File: config.mk
export PLATFORM = asap7
export DESIGN_NAME = ps2_keycode_scheduler
export DESIGN_NICKNAME = d
export VERILOG_FILES = /design/src/rtl/ps2_morse_pkg.sv /design/src/rtl/ps2_key_fifo.sv /design/src/rtl/ps2_keycode_scheduler.sv
export SDC_FILE = /design/constraint.sdc
export NUM_CORES = 1
export LEC_CHECK = 0
export BUFFER_PORTS_ARGS = -buffer_cell BUFx2_ASAP7_75t_R
export CAP_MARGIN = 10
export CORE_MARGIN = 1
export CORE_UTILIZATION = 50
export CORNER = BC
export DETAILED_ROUTE_END_ITERATION = 12
export PLACE_DENSITY = 0.65
export SYNTH_ARGS = -nofsm -noshare
export SYNTH_HDL_FRONTEND = slang
export SYNTH_SLANG_ARGS = --single-unit
export TNS_END_PERCENT = 100
File: constraint.sdc
# times in ps, capacitances in fF
create_clock -name clk -period 920 [get_ports clk]
set_input_delay 92 -clock clk [delete_from_list [all_inputs] [get_ports clk]]
set_output_delay 92 -clock clk [all_outputs]
set_load 5 [all_outputs]
File: src/rtl/ps2_morse_pkg.sv
// Shared PS/2 byte constants and parser state type for the keyboard-to-Morse path.
package ps2_morse_pkg;

    localparam logic [7:0] PS2_BREAK  = 8'hF0;
    localparam logic [7:0] PS2_EXT    = 8'hE0;
    localparam logic [7:0] PS2_BAT_OK = 8'hAA;
    localparam logic [7:0] PS2_ACK    = 8'hFA;
    localparam logic [7:0] PS2_RESEND = 8'hFE;
    localparam logic [7:0] PS2_ECHO   = 8'hEE;
    localparam logic [7:0] PS2_ERR0   = 8'h00;
    localparam logic [7:0] PS2_ERR1   = 8'hFF;

    typedef enum logic [1:0] {
        IDLE      = 2'd0,
        BREAK     = 2'd1,
        EXT       = 2'd2,
        EXT_BREAK = 2'd3
    } parser_state_e;

    // Keyboard status/housekeeping bytes that never carry a key.
    function automatic logic is_housekeeping(input logic [7:0] b);
        return (b == PS2_BAT_OK) || (b == PS2_ACK) || (b == PS2_RESEND) ||
               (b == PS2_ECHO) || (b == PS2_ERR0) || (b == PS2_ERR1);
    endfunction

endpackage

File: src/rtl/ps2_key_fifo.sv
// Show-ahead key FIFO with a registered head byte so the output holds when empty.
module ps2_key_fifo #(
    parameter int unsigned DEPTH_LOG2 = 3
) (
    input  logic                  clk,
    input  logic                  rst_n,
    input  logic                  flush_i,
    input  logic                  push_i,
    input  logic [7:0]            data_i,
    input  logic                  pop_i,
    output logic [7:0]            data_o,
    output logic                  valid_o,
    output logic [DEPTH_LOG2:0]   level_o,
    output logic                  full_c,
    output logic                  empty_c
);

    localparam int unsigned DEPTH = 1 << DEPTH_LOG2;
    localparam int unsigned PW    = DEPTH_LOG2;
    localparam int unsigned CW    = DEPTH_LOG2 + 1;

    logic [7:0]    mem_q [DEPTH];
    logic [PW-1:0] wr_ptr_q, wr_ptr_d;
    logic [PW-1:0] rd_ptr_q, rd_ptr_d;
    logic [CW-1:0] count_q, count_d;
    logic [7:0]    head_q, head_d;
    logic          valid_q, valid_d;
    logic          push_fire, pop_fire;

    assign full_c  = (count_q == CW'(DEPTH));
    assign empty_c = (count_q == '0);
    assign data_o  = head_q;
    assign valid_o = valid_q;
    assign level_o = count_q;

    // Next pointers, occupancy and head byte; flush wins over push/pop.
    always_comb begin
        pop_fire  = pop_i && !empty_c;
        push_fire = push_i && (!full_c || pop_fire);
        wr_ptr_d  = wr_ptr_q + PW'(push_fire);
        rd_ptr_d  = rd_ptr_q + PW'(pop_fire);
        count_d   = count_q + CW'(push_fire) - CW'(pop_fire);
        head_d    = head_q;
        if (count_d != '0) begin
            if (push_fire && (wr_ptr_q == rd_ptr_d)) begin
                head_d = data_i;
            end else begin
                head_d = mem_q[rd_ptr_d];
            end
        end
        valid_d = (count_d != '0);
        if (flush_i) begin
            pop_fire  = 1'b0;
            push_fire = 1'b0;
            wr_ptr_d  = '0;
            rd_ptr_d  = '0;
            count_d   = '0;
            head_d    = 8'h00;
            valid_d   = 1'b0;
        end
    end

    // Control state registers.
    always_ff @(posedge clk) begin
        if (!rst_n) begin
            wr_ptr_q <= '0;
            rd_ptr_q <= '0;
            count_q  <= '0;
            head_q   <= 8'h00;
            valid_q  <= 1'b0;
        end else begin
            wr_ptr_q <= wr_ptr_d;
            rd_ptr_q <= rd_ptr_d;
            count_q  <= count_d;
            head_q   <= head_d;
            valid_q  <= valid_d;
        end
    end

    // Storage array; contents are don't-care until written.
    always_ff @(posedge clk) begin
        if (rst_n && push_fire) begin
            mem_q[wr_ptr_q] <= data_i;
        end
    end

endmodule

File: src/rtl/ps2_keycode_scheduler.sv
// Parses the PS/2 byte stream, filters repeats/housekeeping and queues make codes.
module ps2_keycode_scheduler
    import ps2_morse_pkg::*;
#(
    parameter int unsigned FIFO_DEPTH_LOG2 = 3,
    parameter bit          SUPPRESS_REPEAT = 1'b1
) (
    input  logic                     clk,
    input  logic                     rst_n,
    input  logic [7:0]               ps2_received_data,
    input  logic                     ps2_received_data_strb,
    input  logic                     flush,
    output logic [7:0]               key_code,
    output logic                     key_valid,
    input  logic                     key_ready,
    output logic [FIFO_DEPTH_LOG2:0] fifo_level,
    output logic                     overflow
);

    parser_state_e state_q, state_d;
    logic [7:0]    last_make_q, last_make_d;
    logic          overflow_q, overflow_d;
    logic          push;
    logic          pop;
    logic          fifo_full;
    logic          fifo_empty;

    assign overflow = overflow_q;
    assign pop      = key_ready && !fifo_empty;

    // Parser next state, push decision, held-key tracking and sticky overflow.
    always_comb begin
        state_d     = state_q;
        last_make_d = last_make_q;
        overflow_d  = overflow_q;
        push        = 1'b0;
        if (ps2_received_data_strb) begin
            unique case (state_q)
                IDLE: begin
                    if (ps2_received_data == PS2_BREAK) begin
                        state_d = BREAK;
                    end else if (ps2_received_data == PS2_EXT) begin
                        state_d = EXT;
                    end else if (is_housekeeping(ps2_received_data)) begin
                        state_d = IDLE;
                    end else if (SUPPRESS_REPEAT && (ps2_received_data == last_make_q)) begin
                        state_d = IDLE;
                    end else begin
                        push        = 1'b1;
                        last_make_d = ps2_received_data;
                    end
                end
                BREAK: begin
                    state_d = IDLE;
                    if (ps2_received_data == last_make_q) begin
                        last_make_d = 8'h00;
                    end
                end
                EXT: begin
                    state_d = (ps2_received_data == PS2_BREAK) ? EXT_BREAK : IDLE;
                end
                EXT_BREAK: begin
                    state_d = IDLE;
                end
                default: begin
                    state_d = IDLE;
                end
            endcase
        end
        if (push && fifo_full && !pop) begin
            overflow_d = 1'b1;
        end
        if (flush) begin
            state_d     = IDLE;
            last_make_d = 8'h00;
            overflow_d  = 1'b0;
            push        = 1'b0;
        end
    end

    // Parser, held-key and overflow registers.
    always_ff @(posedge clk) begin
        if (!rst_n) begin
            state_q     <= IDLE;
            last_make_q <= 8'h00;
            overflow_q  <= 1'b0;
        end else begin
            state_q     <= state_d;
            last_make_q <= last_make_d;
            overflow_q  <= overflow_d;
        end
    end

    ps2_key_fifo #(
        .DEPTH_LOG2 (FIFO_DEPTH_LOG2)
    ) u_fifo (
        .clk     (clk),
        .rst_n   (rst_n),
        .flush_i (flush),
        .push_i  (push),
        .data_i  (ps2_received_data),
        .pop_i   (pop),
        .data_o  (key_code),
        .valid_o (key_valid),
        .level_o (fifo_level),
        .full_c  (fifo_full),
        .empty_c (fifo_empty)
    );

endmodule

==> results.yml, run 1 <==
placement:
  dp_hpwl_mm: 1.10
  io_buffers: 26
  dp.cells: 684
  routabilityCongestion: 0.554
detailed_routing:
  ant_nets: 0
  drtIter0Drc: 149
  m4WireLength_um: 148
  drt_first_pass_iters: 4
  finalWirelength_mm: 1.64
  vias_per_cell: 7.92
  wl_m3_um: 781
  drc: 0
  wl_per_cell_um: 2.34
  m2Wirelength_um: 663
  num_vias: 5541
setup_path:
  start_kind: "flip-flop"
  timing.rr.start: "u_fifo.rd_ptr_q[0]"
  rr_endpoint: "u_fifo.data_o[0]"
  critical_path.max_fanout: 58
  critPathCaptureType: "flip-flop"
  cp.required_ps: 962
  r2r_cells: 6
  path_class: "reg2reg"
  rrSetupSlack_ps: 490
  cp-endpoint: "u_fifo.data_o[0]"
  startpoint: "u_fifo.rd_ptr_q[0]"
  crit_arrival_ps: 472
global_routing:
  globalRouteOverflowTotal: 0
  grt_pass1_vias: 4881
  grt_pass1_wl_mm: 2.55
  grt_max_degree: 59
  globalRouteTotalUtil_pct: 9.58
clocking:
  path_clk_slew_ps: 22
  cts_buffers: 9
  cts_resized: 0
  ctsHoldBuffers: 0
  clockBufferDepth: 2
  cts_tree: "done"
  clk_latency_ps: 50
  clock_sinks: 94
  ctsHtreeMaxLevel: 3
  post-cts-setup-buffers: 0
  root_buffer: "BUFx4"
timing:
  finalCritPeriodShare_pct: 46.8
  setup_viol_count_final: 0
  tightest_slew_ps: 247
  rsz0062_at_grt: "no"
  slew_violations: 0
  layout_min_cycle_time_ps: 430
  skew_ps: 3.69
  whs_ps: 45.7
  relSlewSlack_pct: 22.9
  fmax_mhz: 2320
  finalHoldViolations: 0
  totalNegativeSetupSlack_ps: 0
cells_and_area:
  final_cell_count_no_fill: 700
  final_util_pct: 52.2
  nNetsFinal: 617
  mostFrequentLayoutCells: "94 x DFFHQNx1, 83 x OA21x2, 72 x NAND2x1, 50 x INVx1, 49 x OR3x1"
  drive_gt1_share_pct: 33.7
  final_common_cell: "DFFHQNx1"
  nFillCells: 806
  antenna_cells: 0
  syn2layout_area_growth_pct: 2.99
floorplan:
  num_rows: 46
  die-area_um2: 211
  initial_utilization_pct: 50.7
  design.core.area_um2: 155
  fp.dieH_um: 14.5
  ios: 27
  die_w_um: 14.5
power_and_ir_drop:
  p_clk_share_pct: 29.5
  ir_drop_mv: 1.23
  leakage_nw: 54.1
  pwr-share-seq_pct: 44.2
  internal_power_w: 0.000282
  p_total_w: 0.000407
  power_density_mw_per_mm2: 5040
  p_switching_w: 0.000125
  power_frac_comb_pct: 26.3
  swShare_pct: 30.7
yosys:
  synthDistinctLibCells: 36
  ys_ff_latch: 94
  synth_area_um2: 78.5
  ys_warn_count: 1
  syn_inst: 622
  synth_nets: 636
  yosysSeqAreaShare_pct: 34.9
  avgSynthCellArea_um2: 0.126
run_status:
  status: "finished, final reports clean"
min_path:
  hold_class: "reg2reg"
job:
  max_cap_viol_count: 0
==> cell usage after synthesis, drive strengths merged <==
| cell type | number | area [um^2] |
|---|---|---|
| AOI211 | 8 | 1.40 |
| OA33 | 1 | 0.146 |
| OAI21 | 6 | 0.700 |
| AOI21 | 4 | 0.467 |
| XOR2 | 10 | 1.60 |
| INV | 50 | 2.19 |
| AND4 | 13 | 1.33 |
| OA21 | 83 | 8.47 |
| AND5 | 9 | 1.05 |
| AND3 | 19 | 1.66 |
| XNOR2 | 5 | 0.802 |
| AO33 | 8 | 1.17 |
| OR4 | 11 | 1.12 |
| AO32 | 2 | 0.248 |
| NOR2 | 20 | 1.75 |
| BUF | 56 | 4.71 |
| OR3 | 50 | 4.39 |
| NOR3 | 4 | 0.642 |
| AND2 | 33 | 2.89 |
| OA22 | 1 | 0.146 |
| OA211 | 11 | 1.28 |
| OR5 | 1 | 0.117 |
| FA | 1 | 0.204 |
| AOI22 | 24 | 3.50 |
| NAND3 | 2 | 0.321 |
| DFFHQN | 94 | 27.4 |
| AO21 | 16 | 1.40 |
| OR2 | 5 | 0.437 |
| NAND2 | 72 | 6.30 |
| OA31 | 2 | 0.437 |
| AO211 | 1 | 0.233 |
==> logic make-up (layout without fill, tap and decap cells) <==
family	count (synthesis)	in the layout	share of synthesized area (%)
buffers and inverters	106	92	8.78
xor gates and xnor gates	15	15	3.06
adders and majority gates	1	1	0.260
AOI/OAI and AO/OA	167	167	25.0
DFF	94	94	34.9
and+or+nand+nor	239	239	28.0
==> registers in the layout, summed over array words and instances (netlist names) <==
name and flops:
last_make_q 8, overflow 1, state_q 2, u_fifo.data_o 8, u_fifo.level_o 4, u_fifo.mem_q 64
u_fifo.rd_ptr_q 3, u_fifo.valid_o 1, u_fifo.wr_ptr_q 3
==> power by group through the flow <==
stage          sequential, W  combinational [W]  clock (W)
4_1_cts             0.000180           0.000107   0.000121
6_report            0.000180           0.000107   0.000120
3_5_place_dp        0.000186           0.000107          0
3_3_place_gp        0.000186           0.000106          0
5_1_grt             0.000181           0.000111   0.000125
2_1_floorplan       0.000184          0.0000967          0
==> stage by stage <==
stage          instance area [um^2]  worst slack, ps
2_1_floorplan                  78.5              568
3_3_place_gp                   78.5              509
3_5_place_dp                   78.5              504
4_1_cts                        80.9              522
5_1_grt                        80.9              484
6_report                       80.9              490
==> how the worst min path moves through the flow <==
stage | slack [ps] | to | from | cells past startpoint
final | 46 | u_fifo.mem_q[3][6] | u_fifo.mem_q[3][6] | 2
after global routing | 47 | u_fifo.mem_q[3][2] | u_fifo.mem_q[3][2] | 2
after CTS | 46 | u_fifo.mem_q[3][6] | u_fifo.mem_q[3][6] | 2
after detailed placement | 45 | u_fifo.mem_q[3][6] | u_fifo.mem_q[3][6] | 2
after global placement | 45 | u_fifo.mem_q[1][7] | u_fifo.mem_q[1][7] | 2
after floorplan | 43 | u_fifo.mem_q[5][0] | u_fifo.mem_q[5][0] | 2
==> critical path, cell delays in order (launching register included) <==
cell and delay (ps):
DFFHQNx1 104, NOR3x2 111, OR4x1 54, AO32x1 38, NOR2x1 31, OA211x2 27
AO21x1 13
==> layer usage <==
layer | up-vias | GRT usage (%) | share of wire, %
M1 | 2120 | - | -
M2 | 3059 | 23.7 | 40
M3 | 320 | 18.4 | 48
M4 | 42 | 1.84 | 9.0
M5 | 0 | 2.74 | 2.7
M6 | 0 | 0 | 0
M7 | - | 0 | 0
==> final cells by class <==
type | instances | area (um^2) | area share, %
clock buffer | 14 | 2.17 | 2.69
clock inverter | 2 | 0.175 | 0.216
inverter | 50 | 2.19 | 2.70
multi-input combinational | 422 | 44.3 | 54.8
sequential | 94 | 27.4 | 33.9
tap | 92 | 2.68 | 3.32
timing repair buffer | 26 | 1.90 | 2.34
(Power assumes the default switching activity.)
==> run 2, diff against run 1 <==
Clock period 920 ps to 440 ps, I/O delays scaled along.
==> run 2 against run 1 <==
  * Setup slack lost 380 ps
  * Register-to-register slack lost 380 ps
  * Via count shrank 1.6%
  * First-iteration DRC count shrank 6.0%
  * Utilization grew 0.64 points
  * Total power grew 120%
  * Critical endpoint is now u_fifo.data_o[3]
==> results.yml, run 2 (synthesized netlist as in run 1, its figures left out) <==
run_status:
  status: "finished, final reports clean"
cells_and_area:
  regArea_um2: 27.4
  drive_gt1_share_pct: 34.2
  final_common_cell: "DFFHQNx1"
  largest_register: "u_fifo.mem_q"
  nFillCells: 814
  nNetsFinal: 621
  largest_register_ffs: 64
  mostFrequentLayoutCells: "94 x DFFHQNx1, 83 x OA21x2, 72 x NAND2x1, 50 x INVx1, 49 x OR3x1"
  syn2layout_area_growth_pct: 4.25
  multi_input_area_um2: 44.3
  antenna_cells: 0
global_routing:
  m2_usage_pct: 21.9
  grt_max_degree: 36
  gr-usage-m4_pct: 1.92
  grt-busiest-layer: "M2"
  grt_pass1_wl_mm: 2.50
  grt_pass1_vias: 4968
  globalRouteOverflowTotal: 0
  globalRouteTotalUtil_pct: 9.34
  m3_usage_pct: 18.7
setup_path:
  cpPeakStageDelay_ps: 52
  path_buf_inv: 0
  critPathCaptureType: "flip-flop"
  timing.rr.start: "u_fifo.level_o[3]"
  cp.required_ps: 484
  start_kind: "flip-flop"
  cp.depth: 11
  r2r_cells: 11
  rr_endpoint: "u_fifo.data_o[3]"
  path_class: "reg2reg"
  crit_chain: "AND4x1 > OR3x1 > AND2x2 > OR3x1 > FAx1 > XNOR2x2 > XNOR2x2 > OR2x2 > AOI21x1 > AND3x1 > AO21x1"
  critical_path.max_fanout: 9
  crit_arrival_ps: 375
  rrSetupSlack_ps: 110
  critical_path.top_delay_family: "simple AND/OR/NAND/NOR gates"
  crit_slowest_cell: "DFFHQNx1"
clocking:
  clk_latency_ps: 51
  cts_buffers: 9
  cts_resized: 0
  clock_sinks: 94
  path_clk_slew_ps: 23
  post-cts-setup-buffers: 0
  ctsHtreeMaxLevel: 3
  cts_tree: "done"
  ctsHoldBuffers: 0
  clockBufferDepth: 2
  root_buffer: "BUFx4"
timing:
  fmax_mhz: 3030
  finalCritPeriodShare_pct: 75.1
  slew_violations: 0
  totalNegativeSetupSlack_ps: 0
  layout_min_cycle_time_ps: 330
  setup_viol_count_final: 0
  relSlewSlack_pct: 60.8
  tightest_slew_ps: 125
  rsz0062_at_grt: "no"
  finalHoldViolations: 0
  skew_ps: 3.90
floorplan:
  die-area_um2: 211
  fp.dieH_um: 14.5
  ios: 27
  num_rows: 46
  design.core.area_um2: 155
  initial_utilization_pct: 50.7
  die_w_um: 14.5
power_and_ir_drop:
  leakage_nw: 55.1
  power_density_mw_per_mm2: 10700
  ir_drop_mv: 3.12
  p_total_w: 0.000878
min_path:
  hold_end: "u_fifo.level_o[1]"
  hold_class: "in2reg"
  min-delay-start: "rst_n"
  min_delay_path_depth: 2
detailed_routing:
  drtIter0Drc: 140
  ant_nets: 0
  drc: 0
  wl_per_cell_um: 2.24
  finalWirelength_mm: 1.58
  vias_per_cell: 7.74
  drt_first_pass_iters: 4
  num_vias: 5450
job:
  max_cap_viol_count: 0
placement:
  routabilityCongestion: 0.588
  io_buffers: 26
  dp_hpwl_mm: 1.04
==> run 2: through the flow <==
step	std cells	utilization (%)	instance area, um^2	hold WS [ps]	worst slack (ps)
after CTS	704	52.8	81.9	3.92	111
final	704	52.8	81.9	4.91	110
after detailed placement	688	50.9	78.9	44.7	96.3
after global routing	704	52.8	81.9	3.01	100
after floorplan	622	-	78.5	43.5	133
after global placement	688	50.9	78.9	44.5	101
==> run 2: power breakdown <==
group	total, W	internal, W	leakage [nW]	switching, W
sequential	0.000375	0.000356	13.2	0.0000186
clock	0.000280	0.000159	2.47	0.000121
combinational	0.000224	0.000101	39.5	0.000123
total	0.000878	0.000616	55.1	0.000262
==> run 2: cell type report <==
type,count,area share (%)
multi-input cells,422,54.2
repair buffers,30,2.81
well taps,92,3.28
inverters,50,2.67
clock inverters,3,0.570
clock buffers,13,3.01
flip-flops and latches,94,33.5
==> run 2: how the worst max path moves through the flow <==
stage,end,start
2_1_floorplan,u_fifo.data_o[2],u_fifo.level_o[2]
4_1_cts,u_fifo.data_o[1],u_fifo.level_o[3]
3_3_place_gp,u_fifo.data_o[7],ps2_received_data[1]
6_report,u_fifo.data_o[3],u_fifo.level_o[3]
5_1_grt,u_fifo.data_o[0],u_fifo.level_o[3]
3_5_place_dp,u_fifo.data_o[4],ps2_received_data[1]
==> run 2: per-layer routing <==
layer,up-vias,wire length [um]
M7,-,0
M6,0,0
M5,0,38
M4,48,125
M3,279,780
M2,2995,630
M1,2128,-
==> run 3, diff against run 2 <==
Settings changed: PLACE_DENSITY 0.65 to 0.68.
Clock period 440 ps to 270 ps, I/O delays scaled along.
==> run 3 against run 2 <==
  * The flow now finishes with violations (negative setup slack)
  * Non-clock buffer count grew 68
  * Utilization grew 3.6 points
  * Count of clock-buffer cells in the layout is the same
  * Register-to-register slack lost 130 ps
  * Wire length grew 3.4%
  * Largest power group unchanged
==> results.yml, run 3 (synthesized netlist as in run 1, its figures left out) <==
clocking:
  ctsHtreeMaxLevel: 3
  clockBufferDepth: 2
  path_clk_slew_ps: 20
  root_buffer: "BUFx4"
  clock_sinks: 94
  cts_buffers: 9
  cts_resized: 0
  clk_latency_ps: 50
  cts_tree: "done"
setup_path:
  crit_slowest_cell: "DFFHQNx1"
  crit_chain: "AND4x1 > OR3x1 > AND2x2 > OR3x1 > FAx1 > XNOR2x2 > XNOR2x2 > OR2x2 > AOI21x1 > AND3x1 > AO21x1"
  start_kind: "flip-flop"
  crit_arrival_ps: 328
  critical_path.max_fanout: 8
  critPathCaptureType: "flip-flop"
  path_buf_inv: 0
  critical_path.top_delay_family: "simple AND/OR/NAND/NOR gates"
  path_class: "reg2reg"
  cp.required_ps: 311
  cpPeakStageDelay_ps: 48
timing:
  relSlewSlack_pct: 71.7
  slew_violations: 0
  rsz0062_at_grt: "yes"
  fin_ws_ps: -16.8
  layout_min_cycle_time_ps: 287
  tightest_slew_ps: 90.5
  skew_ps: 4.07
  finalHoldViolations: 0
  setup_viol_count_final: 8
  finalCritPeriodShare_pct: 106
  fmax_mhz: 3490
power_and_ir_drop:
  p_total_w: 0.00135
  ir_drop_mv: 3.72
  leakage_nw: 62.9
  power_density_mw_per_mm2: 15400
cells_and_area:
  drive_gt1_share_pct: 40.8
  antenna_cells: 0
  largest_register_ffs: 64
  final_area_um2: 87.4
  final_common_cell: "DFFHQNx1"
  syn2layout_area_growth_pct: 11.3
  largest_register: "u_fifo.mem_q"
  nNetsFinal: 689
  mostFrequentLayoutCells: "94 x DFFHQNx1, 83 x OA21x2, 72 x NAND2x1, 55 x BUFx3, 50 x INVx1"
placement:
  dp_hpwl_mm: 1.19
  dp_slack_ps: -35.7
  io_buffers: 26
  routabilityCongestion: 0.585
  dpl-instance-area_um2: 85.4
global_routing:
  grt_pass1_wl_mm: 2.61
  globalRouteTotalUtil_pct: 9.57
  globalRouteOverflowTotal: 0
  grt_max_degree: 36
  grt_pass1_vias: 5214
detailed_routing:
  num_vias: 5813
  finalWirelength_mm: 1.63
  wl_m3_um: 783
  m2Wirelength_um: 666
  drtIter0Drc: 178
  drt_first_pass_iters: 3
  m4WireLength_um: 140
  drc: 0
  ant_nets: 0
  vias_per_cell: 7.54
  wl_per_cell_um: 2.11
floorplan:
  initial_utilization_pct: 50.7
  die-area_um2: 211
  ios: 27
  fp.dieH_um: 14.5
  num_rows: 46
  design.core.area_um2: 155
  die_w_um: 14.5
run_status:
  violations: "negative setup slack"
  status: "finished with violations"
min_path:
  hold_class: "in2reg"
job:
  max_cap_viol_count: 0
## run 3: changes by cell type in the layout (fill, tap and decap cells not counted), sizes merged
cell,delta
BUF,+68
CKINVDC,-1
## run 3: path summary, 6_finish.rpt
kind / from / to / slack [ps] / cells after the start
worst max-delay path: u_fifo.level_o[3] / u_fifo.data_o[6] / -17 / 11
worst min-delay path: flush / state_q[1] / 6 / 4
worst max register to register: u_fifo.level_o[3] / u_fifo.data_o[6] / -17 / 11
worst min register to register: u_fifo.mem_q[3][3] / u_fifo.mem_q[3][3] / 45 / 2
## run 3: worst register-to-register path: stages, from the launching register on
cell and delay (ps):
DFFHQNx1 48, AND4x1 21, OR3x1 23, AND2x2 18, OR3x1 24, FAx1 20, XNOR2x2 25, XNOR2x2 25
OR2x2 18, AOI21x1 23, AND3x1 22, AO21x1 12
## run 3: layout make-up
cell class | instances | area [um^2]
fillers | 810 | 67.5
repair buffers | 98 | 9.04
clock inverters | 2 | 0.175
multi-input cells | 422 | 44.4
inverters | 50 | 2.19
flip-flops and latches | 94 | 27.4
well taps | 92 | 2.68
clock buffers | 13 | 1.53
## run 3: repair_timing
item,CTS,global route
hold endpoints to repair,3,0
hold buffers,2,0
setup buffers,2,0
pin swaps,1,0
endpoints found under the setup margin,9,9
## run 3: metal layers
layer	part of all wire, %	up-vias	track usage, %
M7	0	-	0
M6	0	0	0
M5	2.3	0	2.47
M4	8.6	42	1.92
M3	48	306	18.8
M2	41	3202	23.3
M1	-	2263	-
## run 3: metrics by stage
stage	hold WS, ps	cells	setup TNS, ps	util [%]
2_1_floorplan	27.0	622	-287	-
3_3_place_gp	43.1	752	-279	55.1
5_1_grt	5.54	771	-224	56.4
3_5_place_dp	43.2	752	-300	55.1
6_report	6.23	771	-131	56.4
4_1_cts	4.34	771	-118	56.4
## run 3: where the power goes
part | internal, W | switching (W) | total, W
Clock | 0.000144 | 0.000180 | 0.000324
Combinational | 0.000199 | 0.000214 | 0.000413
Sequential | 0.000581 | 0.0000280 | 0.000609
